$ cat src/rtl/rnn_pkg.sv
// Shared types and defaults for the RNN bias loader.
// State encoding and default geometry live here.
package rnn_pkg;

  localparam int NUM_BIAS_DEF = 32;
  localparam int BIAS_W_DEF   = 16;

  typedef enum logic [1:0] {
    ST_IDLE = 2'd0,
    ST_LOAD = 2'd1,
    ST_DONE = 2'd2
  } state_t;

endpackage

$ cat src/rtl/rnn_bias_ram.sv
// Bias storage: one write port, one registered read port.
// The output register zeroes on reset or on a flagged bad address.
module rnn_bias_ram #(
  parameter int DEPTH = 32,
  parameter int WIDTH = 16,
  parameter int AW    = 5
) (
  input  logic             i_clk,
  input  logic             i_rst_n,
  input  logic             i_we,
  input  logic [AW-1:0]    i_waddr,
  input  logic [WIDTH-1:0] i_wdata,
  input  logic             i_re,
  input  logic [AW-1:0]    i_raddr,
  input  logic             i_rzero,
  output logic [WIDTH-1:0] o_rdata
);

  logic [WIDTH-1:0] r_mem [DEPTH];
  logic [WIDTH-1:0] r_rdata;

  // Array write, kept free of reset so it maps onto block RAM.
  always_ff @(posedge i_clk) begin
    if (i_we) begin
      r_mem[i_waddr] <= i_wdata;
    end
  end

  // Read register: loads only on an accepted read, else holds.
  always_ff @(posedge i_clk) begin
    if (!i_rst_n) begin
      r_rdata <= '0;
    end else if (i_re) begin
      r_rdata <= i_rzero ? '0 : r_mem[i_raddr];
    end
  end

  assign o_rdata = r_rdata;

endmodule

$ cat src/rtl/rnn_bias_loader.sv
// Loads NUM_BIAS bias words, tracks a running checksum,
// and serves 1-cycle registered reads once fully loaded.
module rnn_bias_loader
  import rnn_pkg::*;
#(
  parameter int NUM_BIAS = NUM_BIAS_DEF,
  parameter int BIAS_W   = BIAS_W_DEF,
  localparam int AW = (NUM_BIAS > 1) ? $clog2(NUM_BIAS) : 1
) (
  input  logic              clk,
  input  logic              rst_n,
  input  logic              start,
  input  logic              in_valid,
  input  logic [BIAS_W-1:0] in_data,
  output logic              in_ready,
  input  logic              rd_en,
  input  logic [AW-1:0]     rd_addr,
  output logic [BIAS_W-1:0] rd_data,
  output logic              rd_valid,
  output logic              loaded,
  output logic [BIAS_W-1:0] checksum
);

  state_t            r_state;
  logic [AW-1:0]     r_wr_ptr;
  logic [BIAS_W-1:0] r_sum;
  logic              r_rd_valid;

  logic w_xfer;
  logic w_we;
  logic w_last;
  logic w_rd;
  logic w_rd_bad;

  // in_ready comes straight from state, never from in_valid.
  assign in_ready = (r_state == ST_LOAD);
  assign loaded   = (r_state == ST_DONE);
  assign checksum = r_sum;
  assign rd_valid = r_rd_valid;

  // start wins over a same-cycle word; reset blocks any write.
  assign w_xfer   = in_valid && in_ready && !start;
  assign w_we     = w_xfer && rst_n;
  assign w_last   = (r_wr_ptr == AW'(NUM_BIAS - 1));
  assign w_rd     = rd_en && loaded;
  assign w_rd_bad = ({1'b0, rd_addr} >= (AW + 1)'(NUM_BIAS));

  // Load sequencing: state, write pointer and checksum.
  always_ff @(posedge clk) begin
    if (!rst_n) begin
      r_state  <= ST_IDLE;
      r_wr_ptr <= '0;
      r_sum    <= '0;
    end else if (start) begin
      r_state  <= ST_LOAD;
      r_wr_ptr <= '0;
      r_sum    <= '0;
    end else if (w_xfer) begin
      r_wr_ptr <= w_last ? '0 : r_wr_ptr + 1'b1;
      r_sum    <= r_sum + in_data;
      if (w_last) begin
        r_state <= ST_DONE;
      end
    end
  end

  // Read-valid tracks the data register one cycle behind rd_en.
  always_ff @(posedge clk) begin
    if (!rst_n) begin
      r_rd_valid <= 1'b0;
    end else begin
      r_rd_valid <= w_rd;
    end
  end

  rnn_bias_ram #(
    .DEPTH (NUM_BIAS),
    .WIDTH (BIAS_W),
    .AW    (AW)
  ) u_ram (
    .i_clk   (clk),
    .i_rst_n (rst_n),
    .i_we    (w_we),
    .i_waddr (r_wr_ptr),
    .i_wdata (in_data),
    .i_re    (w_rd),
    .i_raddr (rd_addr),
    .i_rzero (w_rd_bad),
    .o_rdata (rd_data)
  );

endmodule
$ cat config.mk
export PLATFORM = asap7
export DESIGN_NAME = rnn_bias_loader
export DESIGN_NICKNAME = d
export VERILOG_FILES = /design/src/rtl/rnn_pkg.sv /design/src/rtl/rnn_bias_ram.sv /design/src/rtl/rnn_bias_loader.sv
export SDC_FILE = /design/constraint.sdc
export NUM_CORES = 1
export LEC_CHECK = 0
export BUFFER_PORTS_ARGS = -buffer_cell BUFx4_ASAP7_75t_R
export CORE_ASPECT_RATIO = 1.4
export CORE_UTILIZATION = 35
export CORNER = TC
export CTS_CLUSTER_DIAMETER = 40
export CTS_CLUSTER_SIZE = 8
export DETAILED_ROUTE_END_ITERATION = 12
export GPL_TIMING_DRIVEN = 0
export MAX_ROUTING_LAYER = M5
export SETUP_SLACK_MARGIN = 40.0
export SYNTH_ARGS = -nofsm -noshare
export SYNTH_HDL_FRONTEND = slang
export SYNTH_SLANG_ARGS = --single-unit
$ cat constraint.sdc
# times in ps, capacitances in fF
create_clock -name clk -period 1070 [get_ports clk]
set_clock_uncertainty 20 [all_clocks]
set_input_delay 53.5 -clock clk [delete_from_list [all_inputs] [get_ports clk]]
set_output_delay 53.5 -clock clk [all_outputs]
set_load 3 [all_outputs]
# Yosys cells after proc, flatten, opt, wreduce, memory -nomap -nowiden
# Memory sizes are Yosys's and may differ from the RTL's. A register that Yosys moved wholly into a read port is not among the register bits.
# Cells that the tools add are included.
[word_totals] n_memories=1 ff_bits=24 ramBits=512 inputBits=26 out_inout_bits=35
[mem_list] memory="u_ram.r_mem" depth=32 word_bits=16 read_ports=1 rd_ports_with_merged_regs=1 write_ports=1 line="rnn_bias_ram.sv:19" text="logic [WIDTH-1:0] r_mem [DEPTH];"
[op_classes] bitwise=1 n_eq_ne=3 n_mux=6 n_reduce_logical=11 n_addsub=2
[ops] cell="$add A16 B16 Y16" n=1
[ops] cell="$add A5 B1 Y5 const B" n=1
[ops] cell="$eq A5 B5 Y1 const B" n=1
[ops] cell="$mux W1" n=5
[ops] cell="$mux W5" n=1
[ops] cell="$logic_and A1 B1 Y1" n=4
[ops] cell="$reduce_and A2 Y1" n=2
[ops] cell="$reduce_bool A2 Y1" n=2
[ops] cell="$eq A2 B1 Y1 const B" n=1
[ops] cell="$eq A2 B2 Y1 const B" n=1
[ops] cell="$logic_not A1 Y1" n=2
[ops] cell="$reduce_or A2 Y1" n=1
[ops] cell="$not A1 Y1" n=1

# Depth between registers and ports, before layout
# Gate-level depths: netlist of run 1.
[logic_depth] depth_word=6 depth_mapped=11 mapped_depth_nobuf=10

# Cells and area by module
# From an unflattened synthesis of run 1, not the netlist that was laid out.
[unflattened] cells_unflattened=3036 area_unflattened_um2=381.661
[by_module_without_submodules] module="rnn_bias_ram" area_each_um2=351.480 instances=1 cells_each=2784
[by_module_without_submodules] module="rnn_bias_loader" area_each_um2=30.181 instances=1 cells_each=252

# Worst setup path before layout of run 1
# OpenSTA, ideal clock, no wires.
[synth_path] path_kind="flip-flop to flip-flop" start="register r_sum[0] (netlist: checksum[0])" end="register r_sum[12] (netlist: checksum[12])" slack_ps=690.4 path_buffers=0 stages_incl_launch_ff=11 arrival_ps=342.3 cell_sequence="DFFHQNx1 > INVx1 > AND2x2 > FAx1 > MAJx2 > OA221x2 > OA31x2 > AND4x1 > OR4x1 > XNOR2x2 > AND2x2"
[synth_via] elab_chain_len=1
[synth_rtl] item="from (decl)" line="rnn_bias_loader.sv:26" text="logic [BIAS_W-1:0] r_sum;"
[synth_rtl] item="from (signal assigned)" line="rnn_bias_loader.sv:60" text="r_sum <= r_sum + in_data;"
[synth_rtl] item="$add A16 B16 Y16" line="rnn_bias_loader.sv:60"
# No other way between the ends.
# A chain may end at the register's enable or synchronous reset.

# Worst setup path in the final report of run 1
[layout_path] start="register r_state[1]" end="memory u_ram.r_mem[5][2]"
[layout_via] elab_chain_len=6
[layout_rtl] item="from (decl)" line="rnn_bias_loader.sv:24" text="state_t r_state;"
[layout_rtl] item="from (signal assigned)" line="rnn_bias_loader.sv:51" text="r_state <= ST_IDLE;"
[layout_rtl] item="from (signal assigned)" line="rnn_bias_loader.sv:55" text="r_state <= ST_LOAD;"
[layout_rtl] item="from (signal assigned)" line="rnn_bias_loader.sv:62" text="r_state <= ST_DONE;"
[layout_rtl] item="$eq A2 B1 Y1" line="rnn_bias_loader.sv:36" text="assign in_ready = (r_state == ST_LOAD);"
[layout_rtl] item="$logic_and A1 B1 Y1 (2 in a row)" line="rnn_bias_loader.sv:42" text="assign w_xfer = in_valid && in_ready && !start;"
[layout_rtl] item="$logic_and A1 B1 Y1" line="rnn_bias_loader.sv:43" text="assign w_we = w_xfer && rst_n;"
[layout_rtl] item="$mux W1" line="rnn_bias_ram.sv:24" text="if (i_we) begin"
[layout_rtl] item="$mux W1 (not written as such)" line="rnn_bias_ram.sv:25" text="r_mem[i_waddr] <= i_wdata;"
[layout_rtl] item="to (decl)" line="rnn_bias_ram.sv:19"
# No other way between the ends.

==> results of run 1 <==
-- synth_stat cells (2+ instances only) --
master,number,area share (%)
AND2x2,167,3.8
AND3x1,39,0.88
AND4x1,8,0.21
AND4x2,6,0.18
AO21x1,802,18
AO221x1,2,0.076
AO22x1,3,0.10
AO32x1,3,0.091
AOI211x1,4,0.18
AOI21x1,22,0.66
BUFx2,254,4.8
BUFx3,20,0.45
BUFx4f,2,0.060
BUFx6f,4,0.15
DFFHQNx1,552,42
INVx1,193,2.2
MAJx2,6,0.20
NAND2x1,171,3.9
NAND3x1,7,0.29
NOR2x1,510,12
NOR3x1,2,0.083
OA211x2,157,4.7
OA21x2,55,1.5
OA31x2,2,0.11
OAI21x1,30,0.91
OR2x2,10,0.23
OR3x1,52,1.2
OR4x1,5,0.13
XNOR2x1,2,0.091
XNOR2x2,19,0.79
XOR2x2,6,0.25
-- power by group --
part / internal, W / leakage (nW) / switching, W
Clock: 0.000470 / 38.6 / 0.000274
Sequential: 0.000628 / 117 / 0.00000529
Combinational: 0.0000482 / 261 / 0.0000727
-- worst paths after layout --
path                            slack (ps)                  end                start
worst max-delay path                   669    u_ram.r_mem[5][2]           r_state[1]
worst min-delay path                     9          checksum[3]             in_valid
worst max register to register         669    u_ram.r_mem[5][2]           r_state[1]
worst min register to register          47  u_ram.r_mem[28][13]  u_ram.r_mem[28][13]
-- sequential cells by signal, indices dropped and copies added (netlist names) --
name,count
r_wr_ptr,5
u_ram.o_rdata,16
r_state,2
rd_valid,1
checksum,16
u_ram.r_mem,512
-- worst min-delay path: cells and delay by family --
family,cells,cell delay [ps]
AND/OR/NAND/NOR,3,69
buffers and inverters,1,20
-- through the flow --
stage               hold slack [ps]  std cells  worst slack (ps)  instance area, µm²  util (%)
floorplan                      29.2       3125               690                 386         -
global placement               45.9       3535               626                 401      36.6
detailed placement             45.5       3535               624                 401      36.6
CTS                           0.133       3657               673                 429      39.1
global route                   1.69       3657               664                 429      39.1
finish                         9.09       3657               669                 429      39.1
-- per-layer routing --
layer  vias up  part of all wire (%)
M1       10700                     -
M2       16400                    35
M3        1712                    52
M4         218                   8.5
M5           0                   3.9
M6           0                     0
M7           -                     0
-- logic make-up (layout without fill, tap and decap cells) --
group	after synthesis	count (layout)
compound gates	1086	1086
simple gates	979	979
flops	552	552
buf+inv	474	643
xor+xnor	27	27
fa+ha+maj	7	7
-- area by class of cell --
class                   instances  area, µm²
repair buffers                 87       7.71
inverters                     194       8.50
flip-flops and latches        552        161
multi-input cells            2099        196
fillers                      5434        668
plain buffers                 280       21.1
well taps                     363       10.6
clock inverters                 4       1.11
clock buffers                  78       23.7
-- timing repair --
action,in CTS,in global routing
hold buffers,40,0
endpoints found under the hold margin,48,0
setup buffers,0,0
==> reports/metrics.csv, run 1 <==
stage,metric,value,unit
drt,drt_iter0_drc,586,
worst_setup_path,path_buf_inv,4,
layout,final_cell_mix,"AO21x1 (802), DFFHQNx1 (552), NOR2x1 (510)",
layout,num_antenna_cells,0,
sta,max_freq,2490,MHz
floorplanning,rows,145,
drt,route.m3.wl,6490,µm
layout,area_growth,11.2,%
drt,dr_wl_m4,1050,µm
sta,rsz0062_at_grt,false,
drt,vias,29000,
layout,layout_commonest_cell,AO21x1,
clock_network,cts_resized,0,
layout,drive_above_1_share,26.8,%
synth,synth_comb_area_leader,compound AO/OA/AOI/OAI gates,
worst_setup_path,worstSetupEndpointType,flip-flop,
sta,setup_viol,0,
synth,syn-instance-count,3125,
grt,use_m4,2.63,%
synth,syn_nets,3152,
worst_setup_path,reg2regPathDepth,10,
drt,drt-total-wl,12400,µm
floorplanning,core_area,0.00110,mm²
outcome,status,finished clean,
pwr,vdd_ir_drop_max,1.34,mV
placed_design,gp_congestion,0.699,
worst_setup_path,crit_top_cell,BUFx2,
clock_network,path_clk_slew,10,ps
floorplanning,die_y,41.3,µm
worst_setup_path,setup.worst_path.start_class,flip-flop,
sta,worst_slew_pin_slew,123,ps
floorplanning,initial_core_util,35.2,%
synth,yosysSeqAreaShare,41.7,%
sta,slew_headroom,61.5,%
clock_network,cts_tree,done,
clock_network,worstSkewPairLatency,104,ps
drt,avgRoutedWirePerCell,3.38,µm
worst_setup_path,arrival,474,ps
sta,slew_violations,0,
worst_setup_path,criticalPathCategory,flip-flop to flip-flop,
synth,synth.distinct_cells,41,
pwr,power_leakage,417,nW
worst_hold_path,min_path_type,primary input to flip-flop,
worst_setup_path,cp_max_fo,10,
drt,via_per_inst,7.92,
sta,hold_violations,0,
worst_setup_path,critPathMaxStageDelay,63,ps
grt,grt_pass1_vias,24900,
drt,m2_length,4350,µm
synth,synth-xor-area-share,1.13,%
synth,ys_async_sr_fraction,0,%
grt,m2_usage,24.1,%
clock_network,cts.path.max_buffers,3,
grt,grt_max_degree,11,
worst_setup_path,required,1142,ps
grt,globalRouteOverflowTotal,0,
worst_setup_path,critical_path_depth,10,
clock_network,h-tree-depth,3,
worst_setup_path,critPathSlowestCell,DFFHQNx1,
synth,synth-seq-cells,552,
synth,synth_compound_area_share,26.8,%
drt,drt_first_pass_iters,4,
pwr,power_density,3490,mW/mm²
drt,ant_nets,0,
worst_setup_path,crit_family,simple AND/OR/NAND/NOR gates,
synth,syn_area_per_cell,0.124,µm²
grt,grt-busiest-layer,M3,
grt,grt_pass1_wl,16900,µm
floorplanning,dieWidth,30.1,µm
synth,synth_ff_type,DFFHQNx1,
drt,drcViolationCount,0,
worst_setup_path,worstPathCellList,AND3x1 -> BUFx6f -> AND2x4 -> AND4x1 -> BUFx2 -> AND2x2 -> BUFx2 -> NOR2x1 -> AO21x1 -> BUFx2,
placed_design,portBuffers,47,
synth,syn_area,386,µm²
synth,synth_fa_ha_area_share,0.257,%
pwr,finalPower,0.00150,W
floorplanning,num_io_pins,61,
grt,track_usage,15.2,%
floorplanning,dieArea,0.00124,mm²
clock_network,clock_sinks,552,
placed_design,place_hpwl,9120,µm
grt,use_m3,26.2,%
sta,fin_tns_setup,0,ps
sta,period_minus_slack,401,ps
layout,fin_nets,3319,
synth,yosysWarnings,1,
clock_network,cts_buffers,78,
clock_network,cts-root-buf,BUFx8,
job,maxCapViolCount,0,
synth,synth-simple-area-share,22.5,%
worst_hold_path,min_path_cells,4,
sta,timing.final.crit_share,37.5,%
Note: power is estimated with default switching activity, not from simulation.
==> run 2, diff against run 1 <==
Settings changed: ABC_AREA from default to 1.
Clock period 1070 ps to 390 ps, I/O delays scaled along.
==> run 2 against run 1 <==
Effect of this change:
- fmax is 17% higher
- critical endpoint is now u_ram.r_mem[17][11]
- utilization rose by 0.41 points
- die area rose by 8.0%
- critical path type unchanged
- final area rose by 9.5%
- flip-flop and latch count stayed put
- synthesized area rose by 8.5%
- combinational power grew to 3.7 times the previous value
- worst setup slack lost 620 ps
==> reports/metrics.csv, run 2 <==
stage,metric,value,unit,change
outcome,status,finished clean,,
synth,yosysSeqAreaShare,38.4,%,-3.3 points
layout,regMostFlops,u_ram.r_mem,,
sta,period_minus_slack,344,ps,-57.6 ps
grt,grt_pass1_wl,18000,µm,+6.6%
synth,syn_nets,3311,,+5.0%
layout,largest_reg_flops,512,,unchanged
pwr,power_density,9150,mW/mm²,+160%
worst_setup_path,setup.worst_path.start_class,flip-flop,,
drt,drcViolationCount,0,,unchanged
worst_setup_path,arrival,406,ps,-67 ps
drt,via_per_inst,7.67,,-3.1%
layout,area_growth,12.2,%,
sta,setup_viol,0,,unchanged
worst_setup_path,cp_max_fo,10,,unchanged
grt,globalRouteOverflowTotal,0,,unchanged
sta,hold_violations,0,,unchanged
layout,num_antenna_cells,0,,unchanged
worst_setup_path,criticalPathCategory,flip-flop to flip-flop,,
drt,drt-total-wl,13200,µm,+6.6%
pwr,seqPwrFrac,40.4,%,-1.9 points
drt,vias,30000,,+3.7%
sta,fin_tns_setup,0,ps,unchanged
synth,synth-seq-cells,552,,unchanged
sta,timing.final.crit_share,88.1,%,+51 points
layout,final_cell_mix,"DFFHQNx1 (551), NOR2x1 (531), OA21x2 (375)",,
sta,worst_slew_pin_slew,123,ps,-0.672 ps
worst_setup_path,endpoint,u_ram.r_mem[17][11],,
floorplanning,dieWidth,31.2,µm,+3.9%
clock_network,clock_sinks,552,,unchanged
worst_setup_path,reg2regPathDepth,8,,-2
pwr,power_leakage,454,nW,+9.0%
clock_network,cts.path.max_buffers,3,,unchanged
pwr,clkPwrFrac,49.2,%,-0.4 points
grt,grt_max_degree,11,,unchanged
clock_network,h-tree-depth,3,,unchanged
worst_setup_path,r2r_start,r_state[1],,
job,maxCapViolCount,0,,unchanged
drt,ant_nets,0,,unchanged
synth,syn-instance-count,3284,,+5.1%
clock_network,worstSkewPairLatency,104,ps,about the same
sta,slew_violations,0,,unchanged
worst_setup_path,required,453,ps,-690 ps
floorplanning,rows,151,,+4.1%
floorplanning,core_area,0.00119,mm²,+8.4%
synth,yosys.area.top_type,DFFHQNx1,,
pwr,vdd_ir_drop_max,3.21,mV,+140%
synth,synth.distinct_cells,33,,-20%
sta,max_freq,2910,MHz,+17%
synth,yosysWarnings,1,,unchanged
worst_setup_path,worstSetupEndpointType,flip-flop,,
drt,drt_first_pass_iters,4,,unchanged
pwr,p_sw,0.00107,W,+200%
clock_network,path_clk_slew,11,ps,about the same
layout,fin_nets,3561,,+7.3%
worst_setup_path,crit_start,r_state[1],,
placed_design,portBuffers,57,,+21%
synth,synth_common_cells,"DFFHQNx1 (552), NOR2x1 (531), OA21x2 (375), NAND2x1 (366), OAI21x1 (277)",,
worst_setup_path,r2r-end,u_ram.r_mem[17][11],,
floorplanning,die_y,42.9,µm,+4.0%
synth,ys_async_sr_fraction,0,%,unchanged
sta,slew_headroom,61.7,%,+0.21 points
synth,synth_top_area_share,38.4,%,-3.3 points
worst_setup_path,rrSetupSlack,46,ps,-622 ps
clock_network,cts-root-buf,BUFx8,,
grt,track_usage,15.2,%,-0.087 points
clock_network,cts_buffers,78,,unchanged
synth,synthTopCellsByArea,"DFFHQNx1 (38%), NOR2x1 (11%), OA21x2 (9.1%)",,
floorplanning,initial_core_util,35.2,%,+0.045 points
synth,synthMostInstantiatedCell,DFFHQNx1,,
pwr,pwr-share-comb,10.4,%,+2.3 points
floorplanning,dieArea,0.00134,mm²,+8.0%
pwr,cellInternalPower,0.00323,W,+180%
synth,syn_area,419,µm²,+8.5%
grt,grt_pass1_vias,26200,,+5.2%
synth,synth_ff_type,DFFHQNx1,,
drt,drt_iter0_drc,377,,-36%
floorplanning,num_io_pins,61,,unchanged
layout,layout_commonest_cell,DFFHQNx1,,
layout,drive_above_1_share,30.3,%,+3.5 points
drt,avgRoutedWirePerCell,3.37,µm,-0.48%
clock_network,cts_tree,done,,
sta,rsz0062_at_grt,false,,
pwr,swShare,24.9,%,+1.5 points
sta,holdWs,12.2,ps,+3.16 ps
placed_design,place_hpwl,9520,µm,+4.3%
placed_design,gp_congestion,0.694,,-0.80%
worst_hold_path,min_path_type,primary input to flip-flop,,
synth,syn_area_per_cell,0.128,µm²,+3.2%
==> run 2: cell types whose count changed after synthesis, moves of 54 or more <==
cell / before / now
OA21x2: 55 / 375
AND2x2: 167 / 5
OAI21x1: 30 / 277
INVx1: 193 / 274
NAND2x1: 171 / 366
AO21x2: 0 / 54
OA211x2: 157 / 2
AO21x1: 802 / 235
AOI211x1: 4 / 78
AOI21x1: 22 / 136
BUFx2: 254 / 176
==> run 2: layout make-up <==
class | count | area (µm²)
Fill cell | 5884 | 719
Clock buffer | 82 | 25.0
Clock inverter | 3 | 0.671
Tap cell | 378 | 11.0
Multi-Input combinational cell | 2186 | 222
Timing Repair Buffer | 170 | 14.1
Sequential cell | 552 | 161
Inverter | 277 | 12.2
Buffer | 269 | 23.9
==> run 2: layer usage <==
layer  vias up  wire (µm)  global-route usage, %
M6           0          0                      -
M4         212        844                   2.10
M3        1438       7110                   26.6
M5           0        385                   2.73
M1       11100          -                      -
M7           -          0                      -
M2       17300       4840                   24.5
==> run 2: worst min-delay path by stage <==
stage / from / end / slack (ps) / cells after the start
6_report: in_data[8] / u_ram.r_mem[6][8] / 12 / 6
5_1_grt: in_data[8] / u_ram.r_mem[6][8] / 3 / 6
4_1_cts: in_data[8] / u_ram.r_mem[6][8] / 0.1 / 6
3_5_place_dp: rd_en / rd_valid / 29 / 2
3_3_place_gp: rd_en / rd_valid / 29 / 2
2_1_floorplan: rst_n / rd_valid / 2 / 1
==> run 2: cell families after synthesis <==
| logic type | count (synthesis) | share of synthesized area (%) |
|---|---|---|
| xor gates and xnor gates | 35 | 1.34 |
| adders and majority gates | 1 | 0.0487 |
| and+or+nand+nor | 992 | 21.4 |
| buffers and inverters | 546 | 8.59 |
| AOI/OAI and AO/OA | 1158 | 30.2 |
| DFF | 552 | 38.4 |
==> run 2: stage by stage <==
step,power [W],instance area (µm²),utilization [%],instances,setup WS (ps)
CTS,0.00430,469,39.5,3913,42.9
finish,0.00430,470,39.5,3917,46.4
global placement,0.00220,436,36.6,3719,19.8
detailed placement,0.00220,436,36.6,3719,21.3
global route,0.00437,470,39.5,3917,38.4
floorplan,0.00209,419,-,3284,78.3
==> run 2: repair_timing <==
item	in CTS	in global routing
setup buffers	0	4
hold endpoints to repair	374	0
setup endpoints to repair	29	156
gates resized for setup	2	7
hold buffers	109	0
pin swaps	0	1
==> run 2: power groups by stage <==
stage | Sequential (W) | Combinational [W] | Clock, W
2_1_floorplan | 0.00177 | 0.000318 | 0
3_3_place_gp | 0.00177 | 0.000425 | 0
3_5_place_dp | 0.00177 | 0.000426 | 0
4_1_cts | 0.00174 | 0.000444 | 0.00212
5_1_grt | 0.00174 | 0.000460 | 0.00218
6_report | 0.00174 | 0.000449 | 0.00211
==> run 2: critical path, stage by stage, from the launching register on <==
cell and delay, ps:
DFFHQNx1 61, INVx2 20, NOR2x2 16, AND3x4 33, AND3x4 27, BUFx12f 20
NAND2x2 38, BUFx3 39, AO21x2 26
==> run 3, diff against run 2 <==
Settings changed: CORE_UTILIZATION 35 to 31.
==> run 3 against run 2 <==
Effect of this change:
- worst setup slack better by 3.9 ps
- global-route usage fell by 1.6 points
- first-iteration DRC count fell by 11%
- count of clock-buffer cells in the layout down 2
- sequential power about the same
- clock power increased by 31%
- power grew 15%
- utilization fell by 3.9 points
- fmax rose by 1.1%
- register-to-register slack improved by 4 ps
==> reports/metrics.csv, run 3 (synthesis gave the netlist of run 2 again) <==
stage,metric,value,unit,change
drt,drcViolationCount,0,,unchanged
layout,fin_nets,3532,,-0.81%
drt,ant_nets,0,,unchanged
placed_design,gp_congestion,0.678,,-2.3%
layout,n_fill_cell,6230,,+5.9%
layout,final_cell_mix,"DFFHQNx1 (550), NOR2x1 (531), OA21x2 (375)",,
layout,area_growth,14.0,%,
layout,largest_reg_flops,512,,unchanged
pwr,cellInternalPower,0.00385,W,+19%
placed_design,dp.cells,3742,,+0.62%
clock_network,cts.path.max_buffers,3,,unchanged
floorplanning,num_io_pins,61,,unchanged
worst_hold_path,min_path_type,primary input to flip-flop,,
grt,track_usage,13.6,%,-1.6 points
worst_setup_path,criticalPathCategory,flip-flop to flip-flop,,
layout,layout_commonest_cell,DFFHQNx1,,
worst_setup_path,setup.worst_path.start_class,flip-flop,,
clock_network,cts_tree,done,,
pwr,seqPwrFrac,35.1,%,-5.3 points
floorplanning,dieWidth,33.1,µm,+5.9%
sta,period_minus_slack,340,ps,-3.90 ps
grt,globalRouteOverflowTotal,0,,unchanged
sta,fin_ws,50.3,ps,+3.90 ps
clock_network,h-tree-depth,3,,unchanged
floorplanning,initial_core_util,31.3,%,-4.0 points
clock_network,clock_sinks,552,,unchanged
grt,grt_pass1_wl,18300,µm,+1.3%
drt,avgRoutedWirePerCell,3.41,µm,+1.3%
worst_setup_path,worstSetupEndpointType,flip-flop,,
grt,grt_max_degree,11,,unchanged
clock_network,cts_buffers,78,,unchanged
worst_setup_path,critPathSlowestCell,DFFHQNx1,,
sta,rsz0062_at_grt,true,,
drt,vias,29900,,-0.63%
pwr,clkPwrFrac,55.9,%,+6.7 points
sta,worst_slew_pin_slew,132,ps,+9.38 ps
worst_setup_path,required,444,ps,-9 ps
drt,drt-total-wl,13300,µm,+1.1%
worst_setup_path,critPathMaxStageDelay,63,ps,+2 ps
floorplanning,die_y,45.5,µm,+6.0%
floorplanning,core_area,0.00134,mm²,+13%
sta,slew_violations,0,,unchanged
sta,slew_headroom,58.8,%,-2.9 points
clock_network,path_clk_slew,11,ps,about the same
sta,setup_viol,0,,unchanged
worst_setup_path,arrival,394,ps,-13 ps
clock_network,cts-root-buf,BUFx16f,,
worst_setup_path,crit_family,simple AND/OR/NAND/NOR gates,,
placed_design,portBuffers,57,,unchanged
drt,drt_iter0_drc,334,,-11%
worst_setup_path,cp_max_fo,10,,unchanged
layout,drive_above_1_share,29.7,%,-0.60 points
sta,hold_violations,0,,unchanged
layout,regMostFlops,u_ram.r_mem,,
layout,num_antenna_cells,0,,unchanged
grt,grt_pass1_vias,26300,,+0.66%
sta,max_freq,2940,MHz,+1.1%
pwr,pwr-share-comb,9.0,%,-1.4 points
worst_setup_path,path_buf_inv,3,,unchanged
drt,via_per_inst,7.64,,-0.45%
placed_design,dp_slack,15.6,ps,-5.62 ps
sta,timing.final.crit_share,87.1,%,-1.0 points
pwr,power_density,10300,mW/mm²,+13%
pwr,vdd_ir_drop_max,5.64,mV,+76%
placed_design,place_hpwl,9630,µm,+1.2%
pwr,swShare,22.1,%,-2.9 points
sta,fin_tns_setup,0,ps,unchanged
floorplanning,rows,160,,+6.0%
outcome,status,finished clean,,
worst_setup_path,worstPathCellList,INVx1 -> AND3x4 -> AND3x1 -> BUFx6f -> NAND2x2 -> BUFx4f -> NAND2x1 -> OA21x2,,
floorplanning,dieArea,0.00150,mm²,+12%
pwr,power_leakage,468,nW,+3.1%
job,maxCapViolCount,0,,unchanged
layout,finalNonFillerCells,3910,,-0.18%
clock_network,worstSkewPairLatency,93,ps,-12 ps
pwr,p_sw,0.00109,W,+1.6%
drt,drt_first_pass_iters,4,,unchanged
## run 3: final timing paths
kind	slack, ps	startpoint	endpoint	cells past startpoint
worst max-delay path	50	r_state[0]	u_ram.r_mem[11][8]	8
worst min-delay path	9	in_data[1]	u_ram.r_mem[6][1]	4
worst max register to register	50	r_state[0]	u_ram.r_mem[11][8]	8
worst min register to register	40	checksum[1]	checksum[1]	1
## run 3: power groups by stage
stage / registers (W) / clock network [W] / logic [W]
final: 0.00173 / 0.00276 / 0.000446
after global routing: 0.00173 / 0.00282 / 0.000458
after CTS: 0.00173 / 0.00276 / 0.000441
after detailed placement: 0.00177 / 0 / 0.000427
after global placement: 0.00177 / 0 / 0.000427
after floorplan: 0.00177 / 0 / 0.000318
## run 3: per-layer routing
layer / vias to the layer above / GRT usage [%] / wire length (µm)
M1: 11000 / - / -
M3: 1447 / 24.3 / 7250
M2: 17200 / 21.4 / 4800
M4: 199 / 1.64 / 814
M6: 0 / - / 0
M5: 0 / 2.89 / 461
M7: - / - / 0
## run 3: what timing repair did
item                                    CTS  global route
setup buffers                             0             1
endpoints found under the setup margin   16           111
endpoints found under the hold margin   348             0
hold buffers                             83             0
resized for setup                         3            10
## run 3: area by class of cell
type / instances / area, µm² / area share [%]
Clock inverter: 4 / 0.816 / 0.171
Multi-Input combinational cell: 2186 / 222 / 46.5
Tap cell: 401 / 11.7 / 2.45
Timing Repair Buffer: 141 / 12.0 / 2.50
Sequential cell: 552 / 161 / 33.7
Clock buffer: 80 / 33.9 / 7.11
Inverter: 277 / 12.2 / 2.55
Buffer: 269 / 23.9 / 5.01
## run 3: worst reg2reg max path, stage by stage, from the launching register on
cell and delay (ps):
DFFHQNx1 63, INVx1 28, AND3x4 38, AND3x1 31
BUFx6f 26, NAND2x2 40, BUFx4f 34, NAND2x1 20
OA21x2 23
## run 3: metrics by stage
| step | instance area, µm² | util (%) | total power (W) | hold WS, ps |
|---|---|---|---|---|
| floorplan | 419 | - | 0.00209 | 2.07 |
| global placement | 436 | 32.6 | 0.00220 | 28.9 |
| detailed placement | 436 | 32.6 | 0.00220 | 29.2 |
| CTS | 477 | 35.6 | 0.00494 | 0.107 |
| global route | 478 | 35.7 | 0.00501 | 5.20 |
| finish | 478 | 35.7 | 0.00493 | 8.92 |
